File: src/rtl/regfile_wb_arbiter.sv
// Write-back arbiter: one holding slot per source (mem/mul/alu), round-robin grant
// into registered regfile write port, plus in-flight hazard query. Option: WB_R0_DISCARD_EN.
`ifndef ADDR_WIDTH
`define ADDR_WIDTH 5
`endif
`ifndef REG_FILE_WIDTH
`define REG_FILE_WIDTH 32
`endif

module regfile_wb_arbiter (
    input  logic                       clk,
    input  logic                       rst,
    input  logic                       mem_valid,
    input  logic                       mul_valid,
    input  logic                       alu_valid,
    input  logic [`ADDR_WIDTH-1:0]     mem_addr,
    input  logic [`ADDR_WIDTH-1:0]     mul_addr,
    input  logic [`ADDR_WIDTH-1:0]     alu_addr,
    input  logic [`REG_FILE_WIDTH-1:0] mem_data,
    input  logic [`REG_FILE_WIDTH-1:0] mul_data,
    input  logic [`REG_FILE_WIDTH-1:0] alu_data,
    output logic                       mem_ready,
    output logic                       mul_ready,
    output logic                       alu_ready,
    output logic                       wrt,
    output logic [`ADDR_WIDTH-1:0]     addrD,
    output logic [`REG_FILE_WIDTH-1:0] d,
    input  logic [`ADDR_WIDTH-1:0]     qaddr_a,
    input  logic [`ADDR_WIDTH-1:0]     qaddr_b,
    output logic                       pend_a,
    output logic                       pend_b
);

    localparam int AW = `ADDR_WIDTH;
    localparam int DW = `REG_FILE_WIDTH;

    // rr pointer values double as slot indices
    localparam logic [1:0] SRC_MEM = 2'd0;
    localparam logic [1:0] SRC_MUL = 2'd1;
    localparam logic [1:0] SRC_ALU = 2'd2;

    logic [2:0]    req_valid;
    logic [AW-1:0] req_addr [3];
    logic [DW-1:0] req_data [3];

    logic [2:0]    slot_valid;
    logic [AW-1:0] slot_addr [3];
    logic [DW-1:0] slot_data [3];
    logic [1:0]    rr;

    logic [2:0]    grant;
    logic [1:0]    grant_idx;
    logic          grant_any;
    logic [2:0]    ready;
    logic [2:0]    accept;
    logic [2:0]    load;

    assign req_valid   = {alu_valid, mul_valid, mem_valid};
    assign req_addr[0] = mem_addr;
    assign req_addr[1] = mul_addr;
    assign req_addr[2] = alu_addr;
    assign req_data[0] = mem_data;
    assign req_data[1] = mul_data;
    assign req_data[2] = alu_data;

    always_comb begin
        grant_idx = SRC_MEM;
        grant_any = 1'b0;
        case (rr)
            SRC_MUL: begin
                if (slot_valid[1])      begin grant_idx = SRC_MUL; grant_any = 1'b1; end
                else if (slot_valid[2]) begin grant_idx = SRC_ALU; grant_any = 1'b1; end
                else if (slot_valid[0]) begin grant_idx = SRC_MEM; grant_any = 1'b1; end
            end
            SRC_ALU: begin
                if (slot_valid[2])      begin grant_idx = SRC_ALU; grant_any = 1'b1; end
                else if (slot_valid[0]) begin grant_idx = SRC_MEM; grant_any = 1'b1; end
                else if (slot_valid[1]) begin grant_idx = SRC_MUL; grant_any = 1'b1; end
            end
            default: begin
                if (slot_valid[0])      begin grant_idx = SRC_MEM; grant_any = 1'b1; end
                else if (slot_valid[1]) begin grant_idx = SRC_MUL; grant_any = 1'b1; end
                else if (slot_valid[2]) begin grant_idx = SRC_ALU; grant_any = 1'b1; end
            end
        endcase
        grant = grant_any ? (3'b001 << grant_idx) : 3'b000;
    end

    assign ready  = ~slot_valid | grant;
    assign accept = req_valid & ready;

    // Register-0 writes may be swallowed: handshake completes but nothing is queued
    always_comb begin
        load = accept;
`ifdef WB_R0_DISCARD_EN
        for (int i = 0; i < 3; i++) begin
            if (req_addr[i] == '0) load[i] = 1'b0;
        end
`endif
    end

    assign mem_ready = ready[0];
    assign mul_ready = ready[1];
    assign alu_ready = ready[2];

    always_ff @(posedge clk or posedge rst) begin
        if (rst) begin
            slot_valid <= '0;
            for (int i = 0; i < 3; i++) begin
                slot_addr[i] <= '0;
                slot_data[i] <= '0;
            end
        end else begin
            for (int i = 0; i < 3; i++) begin
                if (load[i]) begin
                    slot_valid[i] <= 1'b1;
                    slot_addr[i]  <= req_addr[i];
                    slot_data[i]  <= req_data[i];
                end else if (grant[i]) begin
                    slot_valid[i] <= 1'b0;
                end
            end
        end
    end

    always_ff @(posedge clk or posedge rst) begin
        if (rst) begin
            rr <= SRC_MEM;
        end else if (grant_any) begin
            case (grant_idx)
                SRC_MEM: rr <= SRC_MUL;
                SRC_MUL: rr <= SRC_ALU;
                default: rr <= SRC_MEM;
            endcase
        end
    end

    always_ff @(posedge clk or posedge rst) begin
        if (rst) begin
            wrt   <= 1'b0;
            addrD <= '0;
            d     <= '0;
        end else begin
            wrt <= grant_any;
            if (grant_any) begin
                addrD <= slot_addr[grant_idx];
                d     <= slot_data[grant_idx];
            end
        end
    end

    always_comb begin
        pend_a = wrt && (addrD == qaddr_a);
        pend_b = wrt && (addrD == qaddr_b);
        for (int i = 0; i < 3; i++) begin
            if (slot_valid[i] && (slot_addr[i] == qaddr_a)) pend_a = 1'b1;
            if (slot_valid[i] && (slot_addr[i] == qaddr_b)) pend_b = 1'b1;
        end
`ifdef WB_R0_DISCARD_EN
        if (qaddr_a == '0) pend_a = 1'b0;
        if (qaddr_b == '0) pend_b = 1'b0;
`endif
    end

endmodule

File: config.mk
export PLATFORM = asap7
export DESIGN_NAME = regfile_wb_arbiter
export DESIGN_NICKNAME = d
export VERILOG_FILES = /design/src/rtl/regfile_wb_arbiter.sv
export SDC_FILE = /design/constraint.sdc
export NUM_CORES = 1
export LEC_CHECK = 0
export BUFFER_PORTS_ARGS = -buffer_cell BUFx2_ASAP7_75t_R
export CAP_MARGIN = 5
export CORE_ASPECT_RATIO = 0.5
export CORE_UTILIZATION = 62
export CORNER = BC
export CTS_CLUSTER_DIAMETER = 40
export CTS_CLUSTER_SIZE = 25
export DETAILED_ROUTE_END_ITERATION = 8
export PLACE_DENSITY = 0.94
export SETUP_SLACK_MARGIN = 30.0
export SYNTH_ARGS = -nofsm -noshare
export SYNTH_HDL_FRONTEND = slang
export SYNTH_SLANG_ARGS = --single-unit
export TNS_END_PERCENT = 30
File: constraint.sdc
# times in ps, capacitances in fF
create_clock -name clk -period 909 [get_ports clk]
set_input_delay 90.9 -clock clk [delete_from_list [all_inputs] [get_ports clk]]
set_output_delay 90.9 -clock clk [all_outputs]
set_load 2 [all_outputs]
==> impl_metrics.toml, run 1 <==
[logic_synthesis]
synth-seq-area-share_pct = 48.1
synth_commonest_cells = "154 x DFFASRHQNx1, 120 x INVx1, 79 x OA21x2"
synth_cell_types = 34
async_flop_share_pct = 100
ys_top_cells_by_area = "DFFASRHQNx1 48%, AOI21x1 7.1%, OA211x2 7.1%"
synth_area_sq_um = 121
ys.flop_type = "DFFASRHQNx1"
yosys_warnings = 1
syn_area_per_cell_sq_um = 0.152
yosysMostFrequentCell = "DFFASRHQNx1"
yosysTopAreaCellShare_pct = 48.1
ys_ff_latch = 154
yosysTopAreaCell = "DFFASRHQNx1"
synthCells = 798

[sta]
drv_slew = 0
fin_setup_tns_ps = 0
fin_hold_ws_ps = 39.1
finalCriticalPeriod_ps = 480
clock_skew_ps = 3.85
rsz0062_at_grt = "false"
fmax_mhz = 2080
tightest_slew_ps = 223
hold_viol = 0
setup_violations = 0
slew_headroom_pct = 30.4
finalCritPeriodShare_pct = 52.8

[clocking]
root_buffer = "BUFx4"
cts_buffers = 17
clockBufferDepth = 2
cts_tree = "done"
cts_setup_buffers = 0
holdBufCountCts = 0
clkSinkCount = 154
ctsResizeCount = 0
htreeDepth = 4
clk_pin_slew_worst_paths_ps = 12
clkLatencyLatePin_ps = 63

[grt]
gr-total-overflow = 0
grt_pass1_wl_um = 4110
track_usage_pct = 12.5
grt_max_degree = 90
grt_pass1_vias = 8146

[worst_setup_path]
crit_path_top_delay_cell = "DFFASRHQNx1"
critPathLaunch = "slot_valid[1]"
slowest_delay_ps = 124
crit_path_start_kind = "flip-flop"
critPathBufInv = 3
timing.rr.start = "slot_valid[1]"
path_delay_family = "flip-flops"
crit_chain = "INVx4, OA21x2, OAI21x1, BUFx3, NAND2x1, BUFx2"
crit_arrival_ps = 389
cp.required_ps = 818
critical_path_class = "reg -> out"
path_max_fanout = 42
end_kind = "output port"

[layout]
n_antenna_cell = 0
nNetsFinal = 1201
syn_to_final_growth_pct = 16.8
fillers = 918
fin_area_sq_um = 142
drive_gt1_share_pct = 39.6

[drt]
routedWlPerCell_um = 2.29
drt-vias-per-instance = 7.65
drt-pass1-iter-count = 6
ant_nets = 0
drt-total-wl_um = 2660
vias = 8878
drt_iter0_drc = 293
drcViolationCount = 0

[placement]
hpwl_um = 1840
numPortBuffers = 168
place_area_sq_um = 136
gp_congestion = 0.647

[floorplanning]
die_w_um = 21.8
num_rows = 36
top_level_ports = 169
start_util_pct = 63.2
die_y_um = 11.9
dieArea_sq_um = 259
core_sq_um = 192

[min_path]
hp-start = "slot_data[37]"
min_path_type = "reg -> reg"

[power_and_ir_drop]
peakVddDrop_mv = 3.52
power_leakage_uw = 0.0680
pwr_density_cell_nw_per_um2 = 11500

[outcome]
status = "finished clean"

[job]
maxCapViolations = 0
-- layout by cell type, fill, tap and decap left out, types with 4 or more instances in the layout --
cell,netlist,routed
AND2x2,6,6
AND4x1,7,7
AO21x1,50,50
AO21x2,28,28
AOI21x1,74,74
AOI22x1,7,7
BUFx10,0,16
BUFx12,0,4
BUFx2,38,171
BUFx3,15,4
DFFASRHQNx1,154,154
INVx1,120,119
INVx3,0,4
INVx4,1,4
NAND2x1,42,41
OA211x2,74,74
OA21x2,79,79
OAI22x1,38,38
TIEHIx1,1,154
XOR2x2,28,28
-- worst register-to-register path: cells and delay by family, from the launching register on --
family / cells / stage delay [ps]
flip-flops: 1 / 124
AO/OA/AOI/OAI: 4 / 202
buffers and inverters: 2 / 83
-- power by group --
part / internal [uW] / total [uW] / switching [uW]
Combinational: 399 / 768 / 369
Clock: 143 / 245 / 103
Sequential: 465 / 612 / 147
-- per-layer routing --
| layer | wire length, um | vias up | track usage [%] |
|---|---|---|---|
| M1 | - | 3125 | - |
| M2 | 900 | 4811 | 30.2 |
| M3 | 1230 | 791 | 24.0 |
| M4 | 374 | 149 | 3.36 |
| M5 | 147 | 2 | 4.30 |
| M6 | 0 | 0 | 0 |
| M7 | 0 | - | 0 |
-- state kept, by name, summed over array words and instances, names as in the netlist --
signal      cells
slot_data      96
d              32
slot_addr      15
addrD           5
slot_valid      3
rr              2
wrt             1
-- layout make-up --
class                      instances  area (sq um)  share of cell area, %
sequential                       154          58.4                   41.2
clock inverter                     8         0.685                  0.483
multi-input combinational        453          51.1                   36.0
clock buffer                      24          4.52                   3.19
tie                              154          6.74                   4.75
inverter                         122          5.42                   3.82
tap                               72          2.10                   1.48
timing repair buffer             173          12.9                   9.11
-- path summary, 6_finish.rpt --
check / slack [ps] / depth (start not counted) / endpoint
max in group asynchronous: 760 / 3 / slot_data[37]
setup / recovery: 429 / 6 / mul_ready
hold / removal: 39 / 1 / slot_data[37]
min in group asynchronous: 42 / 2 / slot_data[17]
setup reg to reg: 484 / 6 / slot_data[56]
hold reg to reg: 39 / 1 / slot_data[37]
-- logic make-up after synthesis --
group | count (synthesis) | synth area share (%)
AO/OA/AOI/OAI | 359 | 33.3
XOR/XNOR | 28 | 3.70
buffers and inverters | 190 | 9.89
flip-flops | 154 | 48.1
other | 1 | 0.0360
AND/OR/NAND/NOR | 66 | 5.06
-- through the flow --
stage	utilization, %	instances	power (uW)	setup WS, ps
floorplan	-	951	1310	529
global placement	71.0	1127	1360	506
detailed placement	71.0	1127	1380	495
CTS	73.7	1159	1620	433
global route	73.8	1160	1670	421
finish	73.8	1160	1630	429
Power figures use the tool's default switching activity.
==> run 2, diff against run 1 <==
--- a/config.mk
+++ b/config.mk
@@ -8,12 +8,12 @@
 export BUFFER_PORTS_ARGS = -buffer_cell BUFx2_ASAP7_75t_R
 export CAP_MARGIN = 5
 export CORE_ASPECT_RATIO = 0.5
-export CORE_UTILIZATION = 62
+export CORE_UTILIZATION = 52
 export CORNER = BC
 export CTS_CLUSTER_DIAMETER = 40
 export CTS_CLUSTER_SIZE = 25
 export DETAILED_ROUTE_END_ITERATION = 8
-export PLACE_DENSITY = 0.94
+export PLACE_DENSITY = 0.85
 export SETUP_SLACK_MARGIN = 30.0
 export SYNTH_ARGS = -nofsm -noshare
 export SYNTH_HDL_FRONTEND = slang
==> constraint.sdc (replaced) <==
# times in ps, capacitances in fF
create_clock -name clk -period 410 [get_ports clk]
set_input_delay 41 -clock clk [delete_from_list [all_inputs] [get_ports clk]]
set_output_delay 41 -clock clk [all_outputs]
set_load 2 [all_outputs]
==> run 2 against run 1 <==
  * Final cell count is 7.5% higher
  * Sequential power is 120% higher
  * Largest power group unchanged
  * Clock skew is 1.6 ps higher
  * Via count is 4.0% higher
  * Sequential cell count stayed put
  * Critical endpoint unchanged
  * Combinational power is 130% higher
  * Clock-buffer cell count stayed put
  * Clock power grew to 2.9 times the previous value
  * Critical path type unchanged
==> impl_metrics.toml, run 2 (synthesis results as in run 1) <==
[grt]
grt_pass1_vias = 8566
grt_pass1_wl_um = 4380
grt_max_degree = 75
track_usage_pct = 11.3
gr-total-overflow = 0

[clocking]
cts_tree = "done"
clockBufferDepth = 2
cts_buffers = 17
root_buffer = "BUFx8"
clk_pin_slew_worst_paths_ps = 11
clkLatencyLatePin_ps = 61
htreeDepth = 4
ctsResizeCount = 0
cts_setup_buffers = 0
clkSinkCount = 154

[layout]
drive_gt1_share_pct = 43.8
regMostFlops = "slot_data"
syn_to_final_growth_pct = 23.4
top_regs = "slot_data: 96 flops, d: 32 flops, slot_addr: 15 flops"
fin_util_pct = 66.1
fillers = 1086
final_common_cell = "BUFx2"
finalNonFillerCells = 1247
final_cell_mix = "246 x BUFx2, 154 x DFFASRHQNx1, 154 x TIEHIx1, 119 x INVx1, 79 x OA21x2"
largest_reg_flops = 96
n_antenna_cell = 0
nNetsFinal = 1282

[drt]
drt-pass1-iter-count = 4
vias = 9237
drt_iter0_drc = 277
ant_nets = 0
routedWlPerCell_um = 2.25
drcViolationCount = 0
drt-vias-per-instance = 7.41
drt-total-wl_um = 2800

[sta]
slew_headroom_pct = 41.6
finalCriticalPeriod_ps = 354
clock_skew_ps = 5.46
hold_viol = 0
drv_slew = 0
fmax_mhz = 2820
finalCritPeriodShare_pct = 86.3
rsz0062_at_grt = "false"
fin_hold_ws_ps = 1.26
fin_setup_tns_ps = 0
setup_violations = 0
tightest_slew_ps = 187

[floorplanning]
num_rows = 39
core_sq_um = 227
top_level_ports = 169
die_w_um = 23.6
start_util_pct = 53.5
dieArea_sq_um = 302
die_y_um = 12.8

[placement]
place_inst = 1139
hpwl_um = 1920
numPortBuffers = 168
gp_congestion = 0.579

[outcome]
status = "finished clean"

[power_and_ir_drop]
p_clk_share_pct = 18.7
pwr_density_cell_nw_per_um2 = 25300
swShare_pct = 37.2
power.total_uw = 3800
p_seq_share_pct = 35.2
p_switching_uw = 1410
internal-power_uw = 2390
p_comb_share_pct = 46.1
power_leakage_uw = 0.0739
peakVddDrop_mv = 9.46

[worst_setup_path]
path_max_fanout = 39
crit_path_start_kind = "flip-flop"
crit_arrival_ps = 313
r2r_cells = 6
critical_path_class = "reg -> out"
end_kind = "output port"
cp.required_ps = 369

[job]
maxCapViolations = 0

[min_path]
min_path_type = "in -> async"
run 2: cell types whose count changed in the layout (fill, tap and decap cells not counted), sizes merged:
cell  change
BUF      +81
run 2: critical path, cell delays in order (launching register included):
cell and delay [ps]:
DFFASRHQNx1 79, INVx4 17, OA21x2 50, OAI21x1 60
NAND2x1 22, BUFx2 19
run 2: worst paths after layout:
check	start	endpoint	slack (ps)
max in group asynchronous	rst	slot_data[19]	261
worst min register to register	slot_data[58]	slot_data[58]	39
worst max-delay path	slot_valid[1]	mul_ready	56
worst min-delay path	rst	slot_data[0]	1
min in group clk	alu_data[13]	slot_data[13]	6
worst max register to register	slot_valid[1]	d[2]	84
run 2: metrics by stage:
step                      worst slack [ps]  area (sq um)
after floorplan                       80.3           128
final                                 56.0           150
after CTS                             60.6           150
after detailed placement               106           137
after global placement                 111           137
after global routing                  44.4           150
run 2: power groups by stage:
| stage | Sequential, uW | Combinational, uW | Clock [uW] |
|---|---|---|---|
| floorplan | 1290 | 1600 | 0 |
| global placement | 1340 | 1690 | 0 |
| detailed placement | 1340 | 1720 | 0 |
| CTS | 1330 | 1740 | 713 |
| global route | 1350 | 1820 | 730 |
| finish | 1340 | 1750 | 712 |
run 2: cell type report:
cell class	instances	area, sq um	share of cell area, %
inverter	122	5.42	3.62
clock buffer	24	6.44	4.30
tap	78	2.27	1.52
clock inverter	8	0.685	0.457
timing repair buffer	254	18.8	12.6
sequential	154	58.4	38.9
multi-input combinational	453	51.1	34.1
tie	154	6.74	4.49
run 2: routing by layer:
metal	up-vias	track usage [%]	routed length, um	part of all wire (%)
M1	3287	-	-	-
M2	4956	26.7	950	34
M3	822	22.3	1350	48
M4	172	2.83	355	13
M5	0	4.00	142	5.1
M6	0	0	0	0
M7	-	0	0	0
run 2: repair_timing:
item | 4_1_cts | 5_1_grt
hold endpoints to repair | 77 | 0
hold buffers | 76 | 0
endpoints found under the setup margin | 0 | 0
==> run 3, diff against run 2 <==
==> constraint.sdc (replaced) <==
# times in ps, capacitances in fF
create_clock -name clk -period 320 [get_ports clk]
set_input_delay 32 -clock clk [delete_from_list [all_inputs] [get_ports clk]]
set_output_delay 32 -clock clk [all_outputs]
set_load 2 [all_outputs]
==> run 3 against run 2 <==
  * Via count up 5.3%
  * Setup slack worse by 17 ps
  * Clock power rose by 33%
  * Design area rose by 6.0%
  * Register-to-register slack lost 24 ps
  * Final cell count rose by 8.8%
  * Hold slack got worse by 1.2 ps
  * Clock skew down 0.87 ps
  * Clock-buffer cell count increased by 5
  * Sequential power rose by 26%
  * Utilization rose by 4.0 points
  * Critical path type unchanged
  * Largest cell class unchanged
==> impl_metrics.toml, run 3 (synthesis results as in run 1) <==
[layout]
drive_gt1_share_pct = 48.6
final_cell_mix = "343 x BUFx2, 154 x DFFASRHQNx1, 154 x TIEHIx1, 119 x INVx1, 79 x OA21x2"
final_common_cell = "BUFx2"
largest_reg_flops = 96
fin_util_pct = 70.0
n_antenna_cell = 0
fillers = 1052
multi_input_area_sq_um = 51.1
syn_to_final_growth_pct = 30.8
seq_area_sq_um = 58.4
regMostFlops = "slot_data"
nNetsFinal = 1392
finalNonFillerCells = 1357
top_regs = "slot_data: 96 flops, d: 32 flops, slot_addr: 15 flops"

[sta]
hold_viol = 0
fin_ws_ps = 39.0
finalCriticalPeriod_ps = 281
finalCritPeriodShare_pct = 87.8
fin_setup_tns_ps = 0
slew_headroom_pct = 42.6
setup_violations = 0
tightest_slew_ps = 184
clock_skew_ps = 4.59
fin_hold_ws_ps = 0.0784
drv_slew = 0
fmax_mhz = 3560
rsz0062_at_grt = "false"

[grt]
track_usage_pct = 11.9
grt_pass1_wl_um = 4600
grt_max_degree = 53
gr-total-overflow = 0
grt_pass1_vias = 9226

[drt]
drcViolationCount = 0
drt-total-wl_um = 2950
drt_iter0_drc = 390
routedWlPerCell_um = 2.17
drt-pass1-iter-count = 4
drt-vias-per-instance = 7.17
vias = 9729
ant_nets = 0

[worst_setup_path]
cp.required_ps = 288
path_delay_family = "buffers and inverters"
critPathBufInv = 4
path_max_fanout = 40
crit_path_start_kind = "flip-flop"
crit_chain = "INVx4, OA21x2, BUFx4f, OAI21x1, BUFx10, NAND2x1, BUFx2"
critical_path_class = "reg -> out"
crit_arrival_ps = 249
crit_path_top_delay_cell = "DFFASRHQNx1"
end_kind = "output port"
slowest_delay_ps = 50

[power_and_ir_drop]
power_leakage_uw = 0.0801
p_switching_uw = 1820
swShare_pct = 36.7
p_clk_share_pct = 19.1
p_seq_share_pct = 33.9
pwr_density_cell_nw_per_um2 = 31300
internal-power_uw = 3150
peakVddDrop_mv = 12.2
p_comb_share_pct = 47.0

[floorplanning]
start_util_pct = 53.5
top_level_ports = 169
core_sq_um = 227
die_w_um = 23.6
die_y_um = 12.8
dieArea_sq_um = 302
num_rows = 39

[clocking]
cts_buffers = 17
htreeDepth = 4
clockBufferDepth = 2
clk_pin_slew_worst_paths_ps = 10
clkLatencyLatePin_ps = 59
root_buffer = "BUFx8"
clkSinkCount = 154
cts_tree = "done"

[job]
maxCapViolations = 0

[placement]
place_inst = 1146
hpwl_um = 1990
gp_congestion = 0.607
preCtsSetupSlack_ps = 61.9
numPortBuffers = 168

[outcome]
status = "finished clean"

[min_path]
min_path_type = "in -> reg"
run 3: cell count changes in the layout (fill, tap and decap cells not counted), sizes merged:
| cell | delta |
|---|---|
| BUF | +115 |
| INV | -5 |
run 3: metal layers:
metal | vias to the layer above | global-route usage, % | wire (um)
M1 | 3507 | - | -
M2 | 5201 | 26.7 | 939
M3 | 864 | 24.6 | 1480
M4 | 157 | 3.23 | 391
M5 | 0 | 3.70 | 136
M6 | 0 | 0 | 0
M7 | - | 0 | 0
run 3: what timing repair did:
action,4_1_cts,5_1_grt
endpoints found under the setup margin,2,1
setup buffers,7,1
endpoints found under the hold margin,102,13
hold buffers,158,13
resized for setup,4,0
run 3: cell type report:
type                    count  area share (%)
flip-flops and latches    154            36.7
tie cells                 154            4.24
well taps                  78            1.43
clock buffers              29            4.55
clock inverters             3           0.156
multi-input cells         453            32.2
inverters                 122            3.41
repair buffers            364            17.3
run 3: path summary, 6_finish.rpt:
kind                                 end  cells past startpoint  slack (ps)           from
setup / recovery               mul_ready                      7          39  slot_valid[1]
hold / removal             slot_data[91]                      3        0.08   mem_data[27]
setup reg to reg           slot_addr[14]                      7          60          rr[1]
hold reg to reg            slot_data[57]                      1          39  slot_data[57]
max in group asynchronous  slot_data[74]                      4         218            rst
min in group asynchronous  slot_data[22]                      3           3            rst
run 3: through the flow:
stage | total power, uW | cell area (sq um)
2_1_floorplan | 3700 | 128
3_3_place_gp | 3890 | 138
3_5_place_dp | 3930 | 138
4_1_cts | 4950 | 158
5_1_grt | 5110 | 159
6_report | 4970 | 159
run 3: worst min-delay path, delay by kind of cell:
family | cells | cell delay (ps)
AO/OA/AOI/OAI | 1 | 16
buffers and inverters | 2 | 23
run 3: power groups by stage:
stage,Clock [uW],Sequential (uW),Combinational (uW)
global route,976,1700,2430
finish,949,1690,2340
CTS,951,1680,2320
global placement,0,1690,2190
detailed placement,0,1700,2230
floorplan,0,1650,2050
